$ cat src/rtl/fft8_frame_loader.sv
// fft8_frame_loader
//
// Framing stage in front of the 8-point radix-2 DIF FFT core. Incoming
// samples are double-buffered into 8-sample frames. Each full frame is
// replayed as a 10-cycle valid burst: 8 samples followed by 2 zero cycles
// that give the core time to compute. After the last real frame, one
// all-zero flush burst is appended so that the core emits the final
// spectrum. bin_valid/bin_idx mark which cycles of the core's serial
// output carry real bins of the previous real frame.
//
// Ports
//   clk          rising-edge clock
//   rst          asynchronous reset, active high
//   s_data       input sample
//   s_valid      input sample present
//   s_ready      loader can accept a sample (combinational)
//   fft_valid    drives the core's valid input (registered)
//   fft_data     drives the core's data_in input (registered)
//   frame_start  high in phase 0 of every burst (registered)
//   bin_valid    core output is a real bin of the previous frame (registered)
//   bin_idx      bin number of the core output, 0 when bin_valid is low
module fft8_frame_loader #(
  parameter int DATA_W = 16
) (
  input  logic              clk,
  input  logic              rst,
  input  logic [DATA_W-1:0] s_data,
  input  logic              s_valid,
  output logic              s_ready,
  output logic              fft_valid,
  output logic [DATA_W-1:0] fft_data,
  output logic              frame_start,
  output logic              bin_valid,
  output logic [2:0]        bin_idx
);

  typedef enum logic [1:0] {
    IDLE  = 2'd0,
    SEND  = 2'd1,
    FLUSH = 2'd2
  } state_t;

  localparam logic [3:0] LAST_SAMPLE = 4'd7;
  localparam logic [3:0] LAST_PHASE  = 4'd9;

  logic [DATA_W-1:0] bank [2][8];
  logic [1:0]        full, full_next;
  logic              wr_bank;
  logic [2:0]        wr_idx;
  logic              wr_fire;
  logic              rd_bank, rd_bank_next;
  state_t            state, state_next;
  logic [3:0]        phase, phase_next;
  logic              prev_real, prev_real_next;

  // Next values of the registered outputs, derived from the next state so
  // that the outputs line up with the state and phase they describe.
  logic              valid_next;
  logic [DATA_W-1:0] data_next;
  logic              start_next;
  logic              bin_valid_next;
  logic [2:0]        bin_idx_next;

  // Held low during reset so nothing is accepted while the buffers clear.
  assign s_ready = !full[wr_bank] && !rst;
  assign wr_fire = s_valid && s_ready;

  // NOTE: every signal written here gets a default first; a path that
  // skips an assignment would otherwise infer a latch.
  always_comb begin
    state_next     = state;
    phase_next     = phase;
    rd_bank_next   = rd_bank;
    prev_real_next = prev_real;
    full_next      = full;

    // The write side only ever completes a bank that is not full, and the
    // read side only releases a full one, so these never hit the same bit.
    if (wr_fire && wr_idx == 3'd7) begin
      full_next[wr_bank] = 1'b1;
    end

    case (state)
      IDLE: begin
        if (full[rd_bank]) begin
          state_next = SEND;
          phase_next = '0;
        end
      end
      SEND: begin
        phase_next = phase + 4'd1;
        if (phase == LAST_SAMPLE) begin
          full_next[rd_bank] = 1'b0;
          rd_bank_next       = !rd_bank;
        end
        if (phase == LAST_PHASE) begin
          phase_next     = '0;
          prev_real_next = 1'b1;
          // rd_bank already points at the other bank since phase 7.
          state_next     = full[rd_bank] ? SEND : FLUSH;
        end
      end
      FLUSH: begin
        phase_next = phase + 4'd1;
        // A frame that completes mid-flush waits here; the flush always
        // runs its full 10 cycles so the core counter stays aligned.
        if (phase == LAST_PHASE) begin
          phase_next     = '0;
          prev_real_next = 1'b0;
          state_next     = full[rd_bank] ? SEND : IDLE;
        end
      end
      default: begin
        state_next = IDLE;
        phase_next = '0;
      end
    endcase

    valid_next = (state_next != IDLE);
    data_next  = '0;
    // rd_bank only changes on the 7->8 step, where the data is zero anyway.
    if (state_next == SEND && phase_next <= LAST_SAMPLE) begin
      data_next = bank[rd_bank][phase_next[2:0]];
    end
    start_next     = valid_next && (phase_next == 4'd0);
    bin_valid_next = valid_next && (phase_next <= LAST_SAMPLE) && prev_real_next;
    bin_idx_next   = bin_valid_next ? phase_next[2:0] : 3'd0;
  end

  // NOTE: state registers use non-blocking assignments so every register
  // samples the pre-edge values regardless of statement order.
  always_ff @(posedge clk or posedge rst) begin
    if (rst) begin
      state       <= IDLE;
      phase       <= '0;
      rd_bank     <= 1'b0;
      prev_real   <= 1'b0;
      full        <= '0;
      wr_bank     <= 1'b0;
      wr_idx      <= '0;
      fft_valid   <= 1'b0;
      fft_data    <= '0;
      frame_start <= 1'b0;
      bin_valid   <= 1'b0;
      bin_idx     <= '0;
    end else begin
      state       <= state_next;
      phase       <= phase_next;
      rd_bank     <= rd_bank_next;
      prev_real   <= prev_real_next;
      full        <= full_next;
      if (wr_fire) begin
        wr_idx <= wr_idx + 3'd1;
        if (wr_idx == 3'd7) begin
          wr_bank <= !wr_bank;
        end
      end
      fft_valid   <= valid_next;
      fft_data    <= data_next;
      frame_start <= start_next;
      bin_valid   <= bin_valid_next;
      bin_idx     <= bin_idx_next;
    end
  end

  // NOTE: the sample banks carry no reset; clearing the full flags is what
  // discards their contents, and a stale word is never read before rewrite.
  always_ff @(posedge clk) begin
    if (wr_fire) begin
      bank[wr_bank][wr_idx] <= s_data;
    end
  end

endmodule

$ cat config.mk
export PLATFORM = ihp-sg13g2
export DESIGN_NAME = fft8_frame_loader
export DESIGN_NICKNAME = d
export VERILOG_FILES = /design/src/rtl/fft8_frame_loader.sv
export SDC_FILE = /design/constraint.sdc
export NUM_CORES = 1
export LEC_CHECK = 0
export ABC_AREA = 1
export BUFFER_PORTS_ARGS = -buffer_cell sg13g2_buf_4
export CELL_PAD_IN_SITES_DETAIL_PLACEMENT = 1
export CELL_PAD_IN_SITES_GLOBAL_PLACEMENT = 1
export CORE_AREA = 20 20 263 266
export DETAILED_ROUTE_END_ITERATION = 7
export DIE_AREA = 0 0 283 286
export PLACE_DENSITY_LB_ADDON = 0.1
export SLEW_MARGIN = 20
export SYNTH_ARGS = -nofsm -noshare
export SYNTH_HDL_FRONTEND = slang
export SYNTH_SLANG_ARGS = --single-unit
$ cat constraint.sdc
create_clock -name clk -period 3.2 [get_ports clk]
set_input_delay 0.32 -clock clk [delete_from_list [all_inputs] [get_ports clk]]
set_output_delay 0.32 -clock clk [all_outputs]
set_load 0.03 [all_outputs]
==> out/metrics.yaml, run 1 <==
worst_hold_path:
  min_from: "s_data[6]"
  hp-class: "input pin to register"
synth:
  syn_inst: 1658
  synth_most_common_cell: "nand2_1"
  yosys-top-cells-area: "dfrbpq_1 55%, o21ai_1 9.1%, nand3_1 8.5%, nand2_1 8.5%, nand2b_1 3.9%"
  ys_types: 27
  netlist_area_um2: 26100
  yosysSeqAreaShare: 0.547
  yosysTopAreaCell: "dfrbpq_1"
  ys_warn_count: 1
  postSynthAreaPerCell_um2: 15.8
  ys_seq_elements: 292
  synthTopCellsByCount: "306 x nand2_1, 292 x dfrbpq_1, 261 x o21ai_1"
  netlist.area_leader.share: 0.547
  synth-main-ff-cell: "dfrbpq_1"
sta:
  drv_fanout: 0
  fin_skew_ns: 0.0162
  setup_tns_ns: 0
  worst_pin_slew_ns: 0.371
  finalHoldViolCount: 0
  min_period_ns: 2.30
  fmax_mhz: 435
  final_max_slew_viol_count: 0
  setup_viol_count_final: 0
  finalCritPeriodShare: 0.718
  max_slew_margin: 0.852
  rsz0062_at_grt: "no"
die:
  rows: 64
  die_area_um2: 80900
  coreArea_um2: 58600
  dieWidth_um: 283
  start_util: 0.446
  tap-cell-count: 0
  ios: 42
  die_h_um: 286
power:
  total_power_mw: 15.9
  power.static_leakage_nw: 1720
  peakVddDrop_uv: 10700
  p_per_area_nw_per_um2: 519
cts:
  clk_pin_slew_ns: 0.03
  ctsResizeCount: 0
  cts_setup_buffers: 0
  numCtsBuffers: 46
  clockBufferDepth: 3
  hold_buffers: 0
  cts_tree: "done"
  htree_levels: 3
  cts.sinks: 292
  clk_latency_ns: 0.32
  cts_root_buffer: "buf_8"
worst_setup_path:
  r2r_start: "rd_bank"
  critPathLaunchType: "register"
  cpPeakStageDelay_ns: 0.26
  crit_required_ns: 3.38
  arrival_ns: 2.47
  endpoint_kind: "register"
  crit_type: "register to register"
  worst_path_max_delay_cell: "nand3_1"
  crit_chain: "inv_4 -> buf_1 -> nand2_1 -> nand2_1 -> nand3_1 -> nand2_1 -> buf_1 -> buf_1 -> buf_1 -> nand2b_1 -> nand3_1 -> a21oi_1 -> nor2_1 -> a21oi_1"
  path_buf_inv: 5
  cp_common_cell: "buf_1"
  startpoint: "rd_bank"
  critPathTopFamily: "simple AND/OR/NAND/NOR gates"
  path_max_fanout: 8
route:
  via_per_inst: 5.76
  drc: 0
  metal4_length_um: 1340
  wl_metal3_um: 26100
  drt-wirelength-per-cell_um: 28.6
  ant_nets: 0
  finalWirelength_um: 59100
  wl_metal2_um: 31600
  detailedRoute.firstPassIterationCount: 4
  vias: 11900
  drt_iter0_markers: 537
grt:
  antenna_found_initial: 0
  track_usage: 0.0960
  grt_max_degree: 9
  grt_first_pass_wirelength_um: 90500
  grt_pass1_vias: 12800
  grt_overflow_total: 0
placement:
  hpwl_um: 45400
  dp_cells: 2017
  place_congestion: 0.478
  port_buffers: 41
layout:
  n_antenna_cell: 0
  area_growth_pct: 17.1
  nFillCells: 3994
  fin_nets: 2084
  layout.cells.non_filler: 2067
  drive_gt1_frac: 0.0639
outcome:
  status: "completed"
flow_run:
  maxCapViolations: 0
-- cell type report --
type / count / area, um2 / area share
clock buffers: 49 / 2030 / 0.0662
clock inverters: 1 / 10.9 / 0.000355
inverters: 136 / 760 / 0.0248
multi-input cells: 1097 / 9660 / 0.315
flip-flops and latches: 292 / 14300 / 0.467
tie cells: 256 / 1860 / 0.0607
repair buffers: 236 / 2010 / 0.0657
-- worst paths after layout --
check | end | slack [ns] | cells after the start
worst max-delay path | fft_data[4] | 0.90 | 14
worst min-delay path | bank[0][38] | 0.22 | 3
worst max register to register | fft_data[4] | 0.90 | 14
worst min register to register | bank[0][30] | 0.29 | 2
max in group asynchronous | frame_start | 1.76 | 6
min in group asynchronous | fft_data[12] | 0.69 | 3
-- registers in the layout, indices dropped and copies added, names as in the netlist --
name / count
bin_valid: 1
fft_valid: 1
bin_idx: 3
wr_idx: 3
wr_bank: 1
full: 2
frame_start: 1
rd_bank: 1
fft_data: 16
prev_real: 1
phase: 4
bank: 256
state: 2
-- worst register-to-register path, stage delays in order (launching register included) --
cell and delay [ns]:
dfrbpq_1 0.25, inv_4 0.07, buf_1 0.19, nand2_1 0.08, nand2_1 0.08, nand3_1 0.26, nand2_1 0.22, buf_1 0.23
buf_1 0.19, buf_1 0.20, nand2b_1 0.09, nand3_1 0.05, a21oi_1 0.08, nor2_1 0.09, a21oi_1 0.09
-- per-stage QoR --
| stage | hold WS [ns] | cell area [um2] | setup slack, ns | utilization |
|---|---|---|---|---|
| 5_1_grt | 0.197 | 30600 | 0.661 | 0.522 |
| 2_1_floorplan | 0.265 | 28000 | 1.21 | - |
| 6_report | 0.220 | 30600 | 0.904 | 0.522 |
| 4_1_cts | 0.197 | 30600 | 0.904 | 0.522 |
| 3_3_place_gp | 0.275 | 28600 | 1.04 | 0.488 |
| 3_5_place_dp | 0.279 | 28600 | 0.926 | 0.488 |
-- power by group --
| group | total, mW | switching (mW) | internal (mW) |
|---|---|---|---|
| combinational | 5.31 | 3.35 | 1.96 |
| sequential | 7.48 | 0.504 | 6.97 |
| clock | 3.13 | 1.11 | 2.02 |
| total | 15.9 | 4.95 | 11.0 |
-- kinds of logic (layout without fill, tap and decap cells) --
| kind of cell | Yosys count | count (layout) | share of synthesized area |
|---|---|---|---|
| xor+xnor | 6 | 6 | 0.00333 |
| flops | 292 | 292 | 0.547 |
| simple gates | 776 | 776 | 0.256 |
| buf+inv | 268 | 422 | 0.0833 |
| compound gates | 315 | 315 | 0.110 |
| other cells | 1 | 256 | 0.000278 |
-- placed cells by master (no fill, tap or decap) --
master / synthesis / final
nor4_1: 1 / 1
buf_4: 30 / 41
nor2b_2: 1 / 1
xor2_1: 2 / 2
tiehi: 1 / 256
buf_1: 32 / 194
nor3_2: 4 / 4
buf_16: 0 / 40
a21o_1: 1 / 1
o21ai_1: 261 / 261
nand2_2: 24 / 24
inv_1: 131 / 131
nor2_1: 27 / 27
dfrbpq_1: 292 / 292
a21oi_2: 1 / 1
nor2_2: 5 / 5
a21oi_1: 48 / 48
buf_8: 8 / 9
buf_2: 62 / 1
xnor2_1: 4 / 4
nand2b_1: 113 / 113
a22oi_1: 4 / 4
nand3b_1: 48 / 48
inv_2: 2 / 2
inv_4: 3 / 4
nand2_1: 306 / 306
nand3_1: 245 / 245
nor2b_1: 2 / 2
-- routing by layer --
metal   global-route usage  vias to the layer above  part of all wire
Metal3               0.153                      193              0.44
Metal5                   0                        -           0.00047
Metal1                   -                     6220                 -
Metal4             0.00145                        2             0.023
Metal2               0.239                     5487              0.53
No activity file was read; power rests on OpenSTA's default activity.
==> run 2: changes to the inputs <==
clock period = 1.9 ns   (was 3.2 ns; I/O delays follow)
==> run 2 against run 1 <==
Via count increased by 0.67%. Global-route usage grew 0.061 points. Sequential power is 68% higher. Register-to-register slack worse by 0.82 ns. Clock power rose by 67%. Final cell count increased by 1.7%. Maximum frequency up 27%. Total power up 71%. Die area stayed put. Largest cell class unchanged. Routed wire length decreased by 0.11%. Worst hold slack got worse by 0.11 ns.
==> out/metrics.yaml, run 2 (synthesized netlist as in run 1, its figures left out) <==
power:
  p_per_area_nw_per_um2: 876
  combPwrFrac: 0.347
  total_power_mw: 27.3
  switching_share: 0.309
  clockPowerShare: 0.192
  power.static_leakage_nw: 1690
  p_sw_mw: 8.43
  seqPwrFrac: 0.462
  peakVddDrop_uv: 23900
  internal_power_mw: 18.8
placement:
  dpl_cell_area_um2: 29000
  port_buffers: 41
  dp_cells: 2043
  place_congestion: 0.462
  preCtsSetupSlack_ns: -0.00919
  hpwl_um: 45300
layout:
  layout.cells.non_filler: 2102
  drive_gt1_frac: 0.0894
  final_util: 0.531
  largest_reg_flops: 256
  area_growth_pct: 19.0
  design_area_um2: 31100
  fin_nets: 2119
  reg_top3: "bank (256), fft_data (16), phase (4)"
  nFillCells: 3986
  regMostFlops: "bank"
  mostFrequentLayoutCell: "nand2_1"
  layout_common_cells: "306 x nand2_1, 292 x dfrbpq_1, 261 x o21ai_1, 256 x tiehi, 245 x nand3_1"
  n_antenna_cell: 0
cts:
  clk_pin_slew_ns: 0.03
  cts_tree: "done"
  cts.sinks: 292
  clk_latency_ns: 0.31
  clockBufferDepth: 3
  htree_levels: 3
  numCtsBuffers: 46
  cts_root_buffer: "buf_8"
worst_setup_path:
  endpoint_kind: "register"
  ff2ff_path_depth: 13
  arrival_ns: 1.98
  startpoint: "full[0]"
  r2r_start: "full[0]"
  crit_type: "register to register"
  critPathLaunchType: "register"
  path_max_fanout: 8
  crit_required_ns: 2.06
route:
  drt-wirelength-per-cell_um: 28.1
  drt_iter0_markers: 500
  via_per_inst: 5.70
  vias: 12000
  finalWirelength_um: 59100
  ant_nets: 0
  drc: 0
  detailedRoute.firstPassIterationCount: 4
sta:
  setup_tns_ns: 0
  fin_skew_ns: 0.00670
  max_slew_margin: 0.870
  min_period_ns: 1.81
  drv_fanout: 0
  finalHoldViolCount: 0
  finalCritPeriodShare: 0.954
  fmax_mhz: 552
  rsz0062_at_grt: "yes"
  final_max_slew_viol_count: 0
  setup_viol_count_final: 0
  worst_pin_slew_ns: 0.326
  holdWs_ns: 0.108
  worst_slack_ns: 0.0872
outcome:
  status: "completed"
die:
  die_h_um: 286
  ios: 42
  coreArea_um2: 58600
  die_area_um2: 80900
  dieWidth_um: 283
  start_util: 0.446
  rows: 64
  tap-cell-count: 0
grt:
  antenna_found_initial: 0
  grt_overflow_total: 0
  grt_pass1_vias: 12800
  grt_first_pass_wirelength_um: 91000
  track_usage: 0.0966
  grt_max_degree: 9
worst_hold_path:
  hp-class: "input pin to register"
  hold_depth: 3
  min_from: "s_valid"
flow_run:
  maxCapViolations: 0
## run 2: repair_timing
item                                    CTS  global route
resized for setup                         1            11
setup buffers                             1             8
endpoints found under the setup margin    1            12
hold buffers                              0             0
pin swaps                                 0             2
endpoints found under the hold margin     0             0
## run 2: final timing paths
path                                endpoint  slack (ns)
worst min register to register  bank[1][113]        0.28
max in group asynchronous          wr_idx[1]        0.69
worst max-delay path             fft_data[5]        0.09
worst max register to register   fft_data[5]        0.09
min in group asynchronous         bin_idx[0]        0.33
worst min-delay path               wr_idx[0]        0.11
## run 2: power by group through the flow
| stage | Sequential, mW | Combinational (mW) | Clock (mW) |
|---|---|---|---|
| floorplan | 12.4 | 6.66 | 0 |
| global placement | 12.6 | 9.09 | 0 |
| detailed placement | 12.7 | 9.29 | 0 |
| CTS | 12.6 | 9.36 | 5.28 |
| global route | 12.8 | 10.7 | 5.50 |
| finish | 12.6 | 9.45 | 5.23 |
## run 2: final cells by class
cell class	instances	area, um2	area share
clock buffers	49	2030	0.0651
tie cells	256	1860	0.0597
inverters	136	760	0.0244
multi-input cells	1097	9670	0.311
flip-flops and latches	292	14300	0.460
repair buffers	271	2500	0.0802
clock inverters	1	10.9	0.000350
## run 2: worst max-delay path: stages, from the launching register on
cell and delay [ns]:
dfrbpq_1 0.21, inv_1 0.07, nand2_1 0.06, nand2_1 0.08, nand3_1 0.16, nand2_1 0.15
buf_4 0.16, buf_2 0.13, buf_2 0.14, nand2_1 0.09, nand3_1 0.06, a21oi_1 0.08
nor2_1 0.14, a21oi_1 0.14
## run 2: routing by layer
layer / wire length, um / vias to the layer above / share of wire / track usage
Metal5: 0 / - / 0 / 0
Metal4: 960 / 0 / 0.016 / 0.000859
Metal3: 25500 / 138 / 0.43 / 0.153
Metal2: 32600 / 5540 / 0.55 / 0.243
Metal1: - / 6304 / - / -
